--- config.mk ---
export PLATFORM = ihp-sg13g2
export DESIGN_NAME = rv_hazard_ctrl
export DESIGN_NICKNAME = d
export VERILOG_FILES = /design/src/rtl/rv_hazard_ctrl.sv
export SDC_FILE = /design/constraint.sdc
export NUM_CORES = 1
export LEC_CHECK = 0
export BUFFER_PORTS_ARGS = -buffer_cell sg13g2_buf_2
export CORE_MARGIN = 20
export CORE_UTILIZATION = 50
export CTS_CLUSTER_SIZE = 4
export DETAILED_ROUTE_END_ITERATION = 8
export GPL_TIMING_DRIVEN = 0
export MAX_ROUTING_LAYER = Metal4
export PLACE_DENSITY = 0.84
export SETUP_SLACK_MARGIN = 0.1
export SYNTH_ARGS = -nofsm -noshare
export SYNTH_HDL_FRONTEND = slang
export SYNTH_SLANG_ARGS = --single-unit
--- constraint.sdc ---
create_clock -name clk -period 4 [get_ports clk]
set_clock_uncertainty 0.1 [all_clocks]
set_input_delay 1.2 -clock clk [delete_from_list [all_inputs] [get_ports clk]]
set_output_delay 1.2 -clock clk [all_outputs]
set_load 0.05 [all_outputs]
--- src/rtl/rv_hazard_ctrl.sv ---
// rv_hazard_ctrl: interlock, flush sequencing and EX operand forwarding for the
// RV32 5-stage pipeline, with saturating stall/flush counters and a memory timeout.
module rv_hazard_ctrl #(
    parameter int unsigned FLUSH_CYCLES = 1,
    parameter int unsigned MEM_TIMEOUT  = 255,
    parameter int unsigned CNT_W        = 16
) (
    input  logic             clk,
    input  logic             rst,
    input  logic [31:0]      if_id_ir,
    input  logic [31:0]      id_ex_ir,
    input  logic [31:0]      ex_mem_ir,
    input  logic [31:0]      mem_wb_ir,
    input  logic             ex_redirect,
    input  logic             mem_busy,
    output logic             pc_stall,
    output logic             if_id_hold,
    output logic             if_id_flush,
    output logic             id_ex_hold,
    output logic             id_ex_bubble,
    output logic             ex_mem_hold,
    output logic             mem_wb_bubble,
    output logic [1:0]       fwd_a_sel,
    output logic [1:0]       fwd_b_sel,
    output logic [CNT_W-1:0] stall_cnt,
    output logic [CNT_W-1:0] flush_cnt,
    output logic             mem_timeout_err
);

    localparam logic [6:0] OPC_OP     = 7'b0110011;
    localparam logic [6:0] OPC_OP_IMM = 7'b0010011;
    localparam logic [6:0] OPC_LOAD   = 7'b0000011;
    localparam logic [6:0] OPC_STORE  = 7'b0100011;
    localparam logic [6:0] OPC_BRANCH = 7'b1100011;
    localparam logic [6:0] OPC_LUI    = 7'b0110111;
    localparam logic [6:0] OPC_AUIPC  = 7'b0010111;
    localparam logic [6:0] OPC_JAL    = 7'b1101111;
    localparam logic [6:0] OPC_JALR   = 7'b1100111;

    typedef enum logic [1:0] {
        S_RUN,
        S_LU_STALL,
        S_FLUSH,
        S_MEM_WAIT
    } state_e;

    state_e           state_q, state_d;
    logic [2:0]       flush_ctr_q, flush_ctr_d;
    logic [15:0]      busy_ctr_q, busy_ctr_d;
    logic             pending_q, pending_d;
    logic [4:0]       wb_last_rd_q, wb_last_rd_d;
    logic             wb_last_valid_q, wb_last_valid_d;
    logic [CNT_W-1:0] stall_cnt_q, stall_cnt_d;
    logic [CNT_W-1:0] flush_cnt_q, flush_cnt_d;
    logic             timeout_err_q, timeout_err_d;

    logic             ld_use;
    logic             new_redir;
    logic             flush_pend;
    logic             redir_act;
    logic             lu_act;
    logic [1:0]       fwd_a, fwd_b;
    logic             unused_ir_bits;

    // Instruction fields that never influence a hazard or forwarding decision.
    assign unused_ir_bits = ^{if_id_ir[31:25], if_id_ir[14:7], id_ex_ir[31:25],
                              id_ex_ir[14:12], ex_mem_ir[31:12], mem_wb_ir[31:12]};

    function automatic logic writes_rd(input logic [31:0] ir);
        return ir[6:0] inside {OPC_OP, OPC_OP_IMM, OPC_LOAD, OPC_LUI, OPC_AUIPC, OPC_JAL, OPC_JALR};
    endfunction

    function automatic logic reads_rs1(input logic [31:0] ir);
        return ir[6:0] inside {OPC_OP, OPC_OP_IMM, OPC_LOAD, OPC_STORE, OPC_BRANCH, OPC_JALR};
    endfunction

    function automatic logic reads_rs2(input logic [31:0] ir);
        return ir[6:0] inside {OPC_OP, OPC_STORE, OPC_BRANCH};
    endfunction

    function automatic logic [1:0] fwd_pick(input logic [4:0] src, input logic [31:0] em_ir,
                                            input logic [31:0] mw_ir, input logic last_valid,
                                            input logic [4:0] last_rd);
        if (writes_rd(em_ir) && em_ir[11:7] != 5'd0 && em_ir[11:7] == src)
            return 2'b01;
        else if (writes_rd(mw_ir) && mw_ir[11:7] != 5'd0 && mw_ir[11:7] == src)
            return 2'b10;
        else if (last_valid && last_rd == src && src != 5'd0)
            return 2'b11;
        else
            return 2'b00;
    endfunction

    // Hazard detection and event priority: mem_busy > redirect > load-use.
    always_comb begin
        ld_use = (id_ex_ir[6:0] == OPC_LOAD) && (id_ex_ir[11:7] != 5'd0) &&
                 ((reads_rs1(if_id_ir) && if_id_ir[19:15] == id_ex_ir[11:7]) ||
                  (reads_rs2(if_id_ir) && if_id_ir[24:20] == id_ex_ir[11:7]));
        new_redir = ~mem_busy & (ex_redirect | pending_q);
        // A flush interrupted by mem_busy keeps its remaining count and resumes from MEM_WAIT.
        flush_pend = ((state_q == S_FLUSH) || (state_q == S_MEM_WAIT)) && (flush_ctr_q != 3'd0);
        redir_act  = ~mem_busy & (new_redir | flush_pend);
        lu_act     = ~mem_busy & ~redir_act & ld_use;
        fwd_a = fwd_pick(id_ex_ir[19:15], ex_mem_ir, mem_wb_ir, wb_last_valid_q, wb_last_rd_q);
        fwd_b = fwd_pick(id_ex_ir[24:20], ex_mem_ir, mem_wb_ir, wb_last_valid_q, wb_last_rd_q);
    end

    // Next-state for the sequencing FSM, timeout tracker, WB history and counters.
    always_comb begin
        state_d         = S_RUN;
        flush_ctr_d     = flush_ctr_q;
        pending_d       = mem_busy & (pending_q | ex_redirect);
        wb_last_rd_d    = wb_last_rd_q;
        wb_last_valid_d = wb_last_valid_q;
        if (mem_busy) begin
            state_d = S_MEM_WAIT;
        end else if (new_redir) begin
            flush_ctr_d = 3'(FLUSH_CYCLES - 1);
            state_d     = (FLUSH_CYCLES > 1) ? S_FLUSH : S_RUN;
        end else if (redir_act) begin
            flush_ctr_d = flush_ctr_q - 3'd1;
            state_d     = (flush_ctr_q > 3'd1) ? S_FLUSH : S_RUN;
        end else if (lu_act) begin
            state_d = S_LU_STALL;
        end
        if (!mem_busy) begin
            wb_last_rd_d    = mem_wb_ir[11:7];
            wb_last_valid_d = writes_rd(mem_wb_ir);
        end
        if (!mem_busy)
            busy_ctr_d = '0;
        else if (busy_ctr_q != 16'hFFFF)
            busy_ctr_d = busy_ctr_q + 16'd1;
        else
            busy_ctr_d = busy_ctr_q;
        timeout_err_d = timeout_err_q |
                        (mem_busy && (({1'b0, busy_ctr_q} + 17'd1) >= 17'(MEM_TIMEOUT)));
        stall_cnt_d = (lu_act && stall_cnt_q != '1) ? stall_cnt_q + CNT_W'(1) : stall_cnt_q;
        flush_cnt_d = (redir_act && flush_cnt_q != '1) ? flush_cnt_q + CNT_W'(1) : flush_cnt_q;
    end

    // State registers with asynchronous active-low reset.
    always_ff @(posedge clk or negedge rst) begin
        if (!rst) begin
            state_q         <= S_RUN;
            flush_ctr_q     <= '0;
            busy_ctr_q      <= '0;
            pending_q       <= 1'b0;
            wb_last_rd_q    <= '0;
            wb_last_valid_q <= 1'b0;
            stall_cnt_q     <= '0;
            flush_cnt_q     <= '0;
            timeout_err_q   <= 1'b0;
        end else begin
            state_q         <= state_d;
            flush_ctr_q     <= flush_ctr_d;
            busy_ctr_q      <= busy_ctr_d;
            pending_q       <= pending_d;
            wb_last_rd_q    <= wb_last_rd_d;
            wb_last_valid_q <= wb_last_valid_d;
            stall_cnt_q     <= stall_cnt_d;
            flush_cnt_q     <= flush_cnt_d;
            timeout_err_q   <= timeout_err_d;
        end
    end

    // Strobe and select outputs, forced quiet while reset is asserted.
    always_comb begin
        pc_stall        = rst & (mem_busy | lu_act);
        if_id_hold      = rst & (mem_busy | lu_act);
        if_id_flush     = rst & redir_act;
        id_ex_hold      = rst & mem_busy;
        id_ex_bubble    = rst & (redir_act | lu_act);
        ex_mem_hold     = rst & mem_busy;
        mem_wb_bubble   = rst & mem_busy;
        fwd_a_sel       = rst ? fwd_a : 2'b00;
        fwd_b_sel       = rst ? fwd_b : 2'b00;
        stall_cnt       = stall_cnt_q;
        flush_cnt       = flush_cnt_q;
        mem_timeout_err = timeout_err_q;
    end

endmodule

Word level (Yosys, flattened, before mapping):

Cells that the tools add are included.

* multipliers: 0
* bitwise logic cells: 16
* reductions and logical operators: 32
* equality and inequality tests: 35
* add/sub/neg operators: 5
* divide/modulo/power cells: 0
* mux-type cells: 17
* order comparisons: 2
* shift-type cells: 0

Operators with widths (number)
* adder 16 x 1 -> 16 bit (second input constant): 3
* != test 16 bit (second input constant): 3
* equality test 7 x 6 -> 1 bit (second input constant): 6
* equality test 7 bit (second input constant): 6
* equality test 5 bit: 8
* equality test 7 x 5 -> 1 bit (second input constant): 5
* 2-to-1 mux 16 bit: 2
* equality test 7 x 2 -> 1 bit (second input constant): 4
* nonzero test 5 bit: 5
* 2-to-1 mux 2 bit: 12
* logical AND 1 bit: 18
* adder 16 x 1 -> 17 bit (second input constant): 1
* greater-or-equal comparator 17 x 8 -> 1 bit (second input constant): 1
* nonzero test 7 bit: 2
* AND 1 bit: 9
* 2-to-1 mux 3 bit: 2
* nonzero test 3 bit: 2
* nonzero test 6 bit: 1
* OR 1 bit: 5
* equality test 2 bit (second input constant): 2
* greater-than comparator 3 x 1 -> 1 bit (second input constant): 1
* subtractor 3 x 1 -> 3 bit (second input constant): 1
* logical OR 1 bit: 2
* != test 2 x 1 -> 1 bit (second input constant): 1
* 4 further kinds: 5

* register bits after elaboration: 61
* memories kept: 0
* output and inout bits: 44
* bits in read-only memories: 0
* input port bits: 132
* bits in latches: 0
* memory bits (writable): 0
* logic and storage cells: 116

Depth between registers and ports, before layout:

Gate-level depths: netlist of run 1.

* word-level depth: 12
* mapped depth: 9
* mapped depth without buffers: 7

Worst setup path after synthesis of run 1:

Ideal clock, no wire load.

* path type: input to output
* start point: input id_ex_ir[6]
* end point: output pc_stall
* stages: 9
* arrival time: 2499 ps
* path slack: 201 ps
* data required time: 2700 ps
* path through: nor2_1 > nand3_1 > nor4_1 > nand4_1 > nor3_2 > buf_1 > nand2_1 > nand2b_1 > buf_1

* cells in the longest elaborated chain, start to end: 6

RTL lines
* from (decl): RTL line 11 `input logic [31:0] id_ex_ir,`
* equality test 7 x 2 -> 1 bit: RTL line 96 `ld_use = (id_ex_ir[6:0] == OPC_LOAD) && (id_ex_ir[11:7] != 5'd0) &&`
* logical AND 1 bit (2 in series): RTL line 96
* AND 1 bit: RTL line 103 `lu_act = ~mem_busy & ~redir_act & ld_use;`
* OR 1 bit
* AND 1 bit
* to (decl): RTL line 16 `output logic pc_stall,`

Every way passes these cells.

Final worst setup path of run 1:

* start point: input id_ex_ir[5]
* end point: register stall_cnt_q[13] (netlist: stall_cnt[13])

* cells in the longest elaborated chain, start to end: 5

RTL lines
* equality test 7 x 2 -> 1 bit: RTL line 96
* logical AND 1 bit (2 in series): RTL line 96
* AND 1 bit: RTL line 103
* logical AND 1 bit: RTL line 138 `stall_cnt_d = (lu_act && stall_cnt_q != '1) ? stall_cnt_q + CNT_W'(1) : stall_cnt_q;`
* to (signal assigned): RTL line 161 `stall_cnt_q <= stall_cnt_d;`
* to (decl): RTL line 53 `logic [CNT_W-1:0] stall_cnt_q, stall_cnt_d;`

Every way passes these cells.
A chain may end at the register's enable or synchronous reset.

==> results of run 1 <==
==> worst reg2reg max path, delay by kind of cell (launching register included) <==
family,cells,stage delay [ns]
mux,1,0.13
compound gates,1,0.10
buf+inv,33,2.37
flops,1,0.20
simple gates,4,0.50
==> synthesized netlist by cell type, drive strengths merged <==
cell type / number / share of area
and3: 10 / 0.021
and4: 7 / 0.016
a21o: 2 / 0.0041
or2: 3 / 0.0044
xnor2: 35 / 0.082
dfrbpq: 60 / 0.48
o21ai: 14 / 0.021
nor2: 27 / 0.032
and2: 10 / 0.015
nor4: 14 / 0.026
buf: 8 / 0.011
nor2b: 6 / 0.0088
or4: 1 / 0.0024
a21oi: 25 / 0.037
nand2: 20 / 0.024
xor2: 30 / 0.071
a221oi: 1 / 0.0024
nand2b: 10 / 0.015
a22oi: 1 / 0.0018
nand3: 17 / 0.025
nand4: 17 / 0.030
nand3b: 1 / 0.0021
inv: 18 / 0.016
nor3: 18 / 0.028
mux2: 10 / 0.029
==> routing by layer <==
metal,part of all wire,global-route usage,vias to the layer above
Metal2,0.51,0.231,1675
Metal1,-,-,1707
Metal4,0.067,0.00758,0
Metal3,0.43,0.136,184
Metal5,0,-,-
==> placed cells by master, fill, tap and decap left out, drive strengths merged <==
| cell | n |
|---|---|
| xnor2 | 35 |
| nor2b | 6 |
| xor2 | 30 |
| or4 | 1 |
| a22oi | 1 |
| nand3b | 1 |
| nand2b | 10 |
| inv | 22 |
| and3 | 10 |
| dfrbpq | 60 |
| and2 | 10 |
| o21ai | 14 |
| nor4 | 14 |
| a21oi | 25 |
| or2 | 3 |
| nor2 | 27 |
| nor3 | 18 |
| nand4 | 17 |
| nand3 | 17 |
| buf | 195 |
| a221oi | 1 |
| and4 | 7 |
| mux2 | 10 |
| a21o | 2 |
| nand2 | 20 |
==> layout make-up <==
class / instances / area (um2) / area share
plain buffers: 8 / 105 / 0.0128
inverters: 18 / 98.0 / 0.0119
clock inverters: 4 / 21.8 / 0.00265
multi-input cells: 279 / 3080 / 0.375
repair buffers: 170 / 1580 / 0.192
clock buffers: 17 / 392 / 0.0477
flip-flops and latches: 60 / 2940 / 0.358
==> what timing repair did <==
action | 4_1_cts | 5_1_grt
pin swaps | 2 | 5
resized for setup | 5 | 32
setup buffers | 33 | 12
setup endpoints to repair | 3 | 4
hold buffers | 0 | 0
==> per-stage QoR <==
step                instances  hold slack (ns)  total power (W)  utilization
global placement          475            0.178          0.00107        0.610
CTS                       544            0.193          0.00156        0.678
global route              556            0.214          0.00161        0.700
floorplan                 365            0.167         0.000996            -
finish                    556            0.197          0.00156        0.700
detailed placement        490            0.182          0.00108        0.620
==> cells by family after synthesis <==
family | Yosys count | share of synthesized area
AO/OA/AOI/OAI | 43 | 0.0656
multiplexers | 10 | 0.0294
AND/OR/NAND/NOR | 161 | 0.249
XOR/XNOR | 65 | 0.153
buffers and inverters | 26 | 0.0265
flip-flops | 60 | 0.477
==> worst min-delay path by stage <==
stage,to
after floorplan,flush_ctr_q[2]$_DFFE_PN0P_
after global placement,flush_ctr_q[2]$_DFFE_PN0P_
after detailed placement,stall_cnt[1]$_DFFE_PN0P_
after CTS,stall_cnt[1]$_DFFE_PN0P_
after global routing,flush_cnt[3]$_DFFE_PN0P_
final,flush_ctr_q[2]$_DFFE_PN0P_
==> registers in the layout, summed over array words and instances, names as in the netlist <==
| register | count |
|---|---|
| pending_q | 1 |
| wb_last_rd_q | 5 |
| flush_ctr_q | 3 |
| busy_ctr_q | 16 |
| wb_last_valid_q | 1 |
| state_q | 1 |
| stall_cnt | 16 |
| mem_timeout_err | 1 |
| flush_cnt | 16 |
==> power groups by stage <==
stage                     sequential [W]  clock, W  combinational [W]
after global placement          0.000891         0           0.000181
after global routing            0.000889  0.000511           0.000207
final                           0.000887  0.000477           0.000195
after CTS                       0.000886  0.000478           0.000191
after detailed placement        0.000892         0           0.000190
after floorplan                 0.000933         0          0.0000623
==> results.py, run 1 <==
metrics = {
    "setup_path": {
        "critPathSlowestCell": "nand4_1",
        "cp-start-kind": "primary input",
        "cp.required_ns": 4.11,
        "crit_type": "primary input to flop",
        "reg2reg_depth": 39,
        "worst_path_largest_cell_delay_ns": 0.18,
        "worstReg2RegEnd": "stall_cnt[13]$_DFFE_PN0P_",
        "r2r-start": "flush_ctr_q[1]$_DFFE_PN0P_",
        "cp.buffers_inverters": 34,
        "cp.depth": 41,
        "rrSetupSlack_ns": 0.49,
        "startpoint": "id_ex_ir[5]",
        "crit_top_cell": "buf_2",
        "endpoint_kind": "flop",
        "endpoint": "stall_cnt[13]$_DFFE_PN0P_",
        "worst_path_dominant_cell_family": "buffers and inverters",
        "crit_fanout": 2,
        "cp.arrival_ns": 4.45,
    },
    "final_layout": {
        "drive_gt1_frac": 0.281,
        "fin_nets": 686,
        "syn_to_final_growth_pct": 33.3,
        "num-fill-cells": 516,
        "num_antenna_cells": 0,
        "final_area_um2": 8220,
    },
    "clock_network": {
        "h-tree-depth": 4,
        "cts-root-buf": "buf_4",
        "cts_tree": "built",
        "clkSinkCount": 60,
        "cts.clk_slew.worst_paths_ns": 0.03,
        "cts_buffer_depth": 2,
        "clock_latency_ns": 0.33,
        "cts_made_buffers": 17,
    },
    "sta": {
        "maxSlewViolCount": 0,
        "fmax_mhz": 231,
        "fin_crit_sh": 1.08,
        "hold_viol_final": 0,
        "rsz0062_at_grt": "yes",
        "fanout_violations": 1,
        "finalCriticalPeriod_ns": 4.33,
        "setup_slack_ns": -0.331,
        "finalSetupTns_ns": -0.331,
        "setup_viol": 1,
        "worst_slew_pin_slew_ns": 0.297,
        "relSlewSlack": 0.881,
    },
    "power_and_ir_drop": {
        "combPwrFrac": 0.125,
        "switching_share": 0.207,
        "sequentialPowerShare": 0.569,
        "ir_worst_vdd_v": 0.00213,
        "clockPowerShare": 0.306,
        "p_sw_w": 0.000323,
        "power_leakage_nw": 284,
        "pwr_density_cell_nw_per_um2": 190,
        "power.internal_w": 0.00124,
    },
    "detailed_routing": {
        "drc": 0,
        "detail_route.vias_per_cell": 6.41,
        "routedWlPerCell_um": 29.3,
        "wl_metal3_um": 6940,
        "wl_um": 16300,
        "first_pass_iters": 5,
        "dr_wl_metal4_um": 1090,
        "vias": 3566,
        "antenna_left": 0,
        "drt_iter0_drc": 303,
        "metal2Wirelength_um": 8280,
    },
    "yosys": {
        "syn-cell-area_um2": 6170,
        "ys_ff_latch": 60,
        "yosysWarnings": 1,
        "syn_nets": 497,
        "yosysSeqAreaShare": 0.477,
        "synth_cells": 365,
        "yosysUniqueCellTypes": 28,
        "synth.avg_cell_area_um2": 16.9,
    },
    "floorplanning": {
        "taps": 0,
        "die_area_um2": 22800,
        "die_w_um": 151,
        "ioPinCount": 176,
        "std_cell_rows": 28,
        "start_util": 0.525,
        "coreArea_um2": 11700,
        "die_y_um": 151,
    },
    "grt": {
        "grt_pass1_wl_um": 22800,
        "grt-ovfl-total": 0,
        "grt_util_all_layers": 0.126,
        "grt_pass1_vias": 3322,
        "antenna_found_initial": 0,
        "grt_max_degree": 17,
    },
    "status": {
        "violations": "fanout limit, setup timing",
        "status": "finished with violations",
    },
    "place": {
        "post_dp_cell_area_um2": 7270,
        "numPortBuffers": 110,
        "gp_congestion": 0.790,
        "place_ws_ns": -0.0680,
        "hpwl_um": 11000,
    },
    "min_path": {
        "hold_depth": 2,
        "min_path_type": "flop to flop",
        "hold_start": "flush_ctr_q[2]$_DFFE_PN0P_",
    },
    "flow_run": {
        "maxCapViolations": 0,
    },
}
Note: power is estimated with default switching activity, not from simulation.
==> inputs of run 2 (changes only) <==
--- a/config.mk
+++ b/config.mk
@@ -11,9 +11,9 @@
 export CTS_CLUSTER_SIZE = 4
 export DETAILED_ROUTE_END_ITERATION = 8
 export GPL_TIMING_DRIVEN = 0
-export MAX_ROUTING_LAYER = Metal4
 export PLACE_DENSITY = 0.84
 export SETUP_SLACK_MARGIN = 0.1
+export SKIP_LAST_GASP = 1
 export SYNTH_ARGS = -nofsm -noshare
 export SYNTH_HDL_FRONTEND = slang
 export SYNTH_SLANG_ARGS = --single-unit
==> results.py, run 2 (synthesized netlist as in run 1, its figures left out) <==
metrics = {
    "setup_path": {
        "startpoint": "id_ex_ir[5]",
        "worst_path_dominant_cell_family": "buffers and inverters",
        "reg2reg_depth": 39,
        "endpoint_kind": "flop",
        "cp.depth": 41,
        "cp.required_ns": 4.11,
        "rrSetupSlack_ns": 0.47,
        "crit_fanout": 2,
        "worstReg2RegEnd": "stall_cnt[13]$_DFFE_PN0P_",
        "r2r-start": "flush_ctr_q[1]$_DFFE_PN0P_",
        "cp.arrival_ns": 4.46,
        "crit_type": "primary input to flop",
        "cp.buffers_inverters": 34,
        "critPathSlowestCell": "nand4_1",
        "cp-start-kind": "primary input",
        "worst_path_largest_cell_delay_ns": 0.19,
        "crit_top_cell": "buf_1",
        "endpoint": "stall_cnt[13]$_DFFE_PN0P_",
    },
    "clock_network": {
        "clkSinkCount": 60,
        "cts_buffer_depth": 2,
        "cts_tree": "built",
        "clock_latency_ns": 0.34,
        "cts-root-buf": "buf_4",
        "h-tree-depth": 4,
        "cts.clk_slew.worst_paths_ns": 0.03,
        "cts_made_buffers": 17,
    },
    "power_and_ir_drop": {
        "ir_worst_vdd_v": 0.00158,
        "p_total_w": 0.00156,
        "pwr_density_cell_nw_per_um2": 191,
        "power_leakage_nw": 284,
    },
    "grt": {
        "grt-ovfl-total": 0,
        "antenna_found_initial": 0,
        "grt_pass1_wl_um": 22700,
        "grt_max_degree": 17,
        "grt_util_all_layers": 0.0904,
        "grt_pass1_vias": 3310,
    },
    "detailed_routing": {
        "drt_iter0_drc": 290,
        "antenna_left": 0,
        "first_pass_iters": 4,
        "detail_route.vias_per_cell": 6.21,
        "drc": 0,
        "vias": 3461,
        "wl_um": 16000,
        "routedWlPerCell_um": 28.7,
    },
    "sta": {
        "fanout_violations": 1,
        "finalCriticalPeriod_ns": 4.35,
        "rsz0062_at_grt": "yes",
        "fin_crit_sh": 1.09,
        "hold_viol_final": 0,
        "setup_slack_ns": -0.349,
        "fmax_mhz": 230,
        "worst_slew_pin_slew_ns": 0.303,
        "maxSlewViolCount": 0,
        "relSlewSlack": 0.879,
        "setup_viol": 1,
    },
    "place": {
        "numPortBuffers": 110,
        "dp_cells": 490,
        "hpwl_um": 11000,
        "gp_congestion": 0.628,
        "place_ws_ns": -0.0680,
    },
    "final_layout": {
        "final_cell_mix": "117 x buf_2, 60 x dfrbpq_1, 55 x buf_1",
        "layoutNonFillerInstCount": 557,
        "layout_commonest_cell": "buf_2",
        "syn_to_final_growth_pct": 33.1,
        "fin_nets": 687,
        "drive_gt1_frac": 0.262,
        "num_antenna_cells": 0,
    },
    "floorplanning": {
        "coreArea_um2": 11700,
        "die_y_um": 151,
        "ioPinCount": 176,
        "std_cell_rows": 28,
        "die_w_um": 151,
        "taps": 0,
        "die_area_um2": 22800,
        "start_util": 0.525,
    },
    "status": {
        "violations": "fanout limit, setup timing",
        "status": "finished with violations",
    },
    "flow_run": {
        "maxCapViolations": 0,
    },
    "min_path": {
        "min_path_type": "flop to flop",
    },
}
[run 2: per-layer routing]
metal / wire [um] / GRT usage
Metal5: 0 / 0
Metal4: 1110 / 0.00799
Metal2: 8100 / 0.229
Metal3: 6800 / 0.136
[run 2: power by group]
| part | total, W | switching (W) | internal [W] |
|---|---|---|---|
| Clock | 0.000483 | 0.000179 | 0.000304 |
| Sequential | 0.000885 | 0.0000276 | 0.000858 |
| Combinational | 0.000195 | 0.000120 | 0.0000751 |
[run 2: final cells by class]
cell class / count / area, um2
timing repair buffer: 171 / 1570
fill: 521 / 3530
clock buffer: 17 / 392
clock inverter: 4 / 21.8
inverter: 18 / 98.0
sequential: 60 / 2940
buffer: 8 / 105
multi-input combinational: 279 / 3080
[run 2: worst min path at each step]
stage / slack (ns) / start / depth (start not counted) / to
after floorplan: 0.17 / flush_ctr_q[2]$_DFFE_PN0P_ / 2 / flush_ctr_q[2]$_DFFE_PN0P_
after CTS: 0.19 / stall_cnt[1]$_DFFE_PN0P_ / 1 / stall_cnt[1]$_DFFE_PN0P_
after global placement: 0.18 / flush_ctr_q[2]$_DFFE_PN0P_ / 2 / flush_ctr_q[2]$_DFFE_PN0P_
after detailed placement: 0.18 / stall_cnt[1]$_DFFE_PN0P_ / 1 / stall_cnt[1]$_DFFE_PN0P_
final: 0.19 / flush_cnt[3]$_DFFE_PN0P_ / 1 / flush_cnt[3]$_DFFE_PN0P_
after global routing: 0.21 / flush_cnt[3]$_DFFE_PN0P_ / 1 / flush_cnt[3]$_DFFE_PN0P_
[run 2: what timing repair did]
item,4_1_cts,5_1_grt
endpoints found under the setup margin,3,4
resized for setup,5,22
setup buffers,33,13
hold buffers,0,0
pin swaps,2,5
[run 2: per-stage QoR]
stage	util	hold slack [ns]	TNS, ns	area (um2)
after floorplan	-	0.167	0	6170
final	0.699	0.195	-0.349	8200
after detailed placement	0.620	0.182	-0.0960	7270
after global placement	0.610	0.178	0	7160
after CTS	0.678	0.193	0	7950
after global routing	0.699	0.213	-0.500	8200
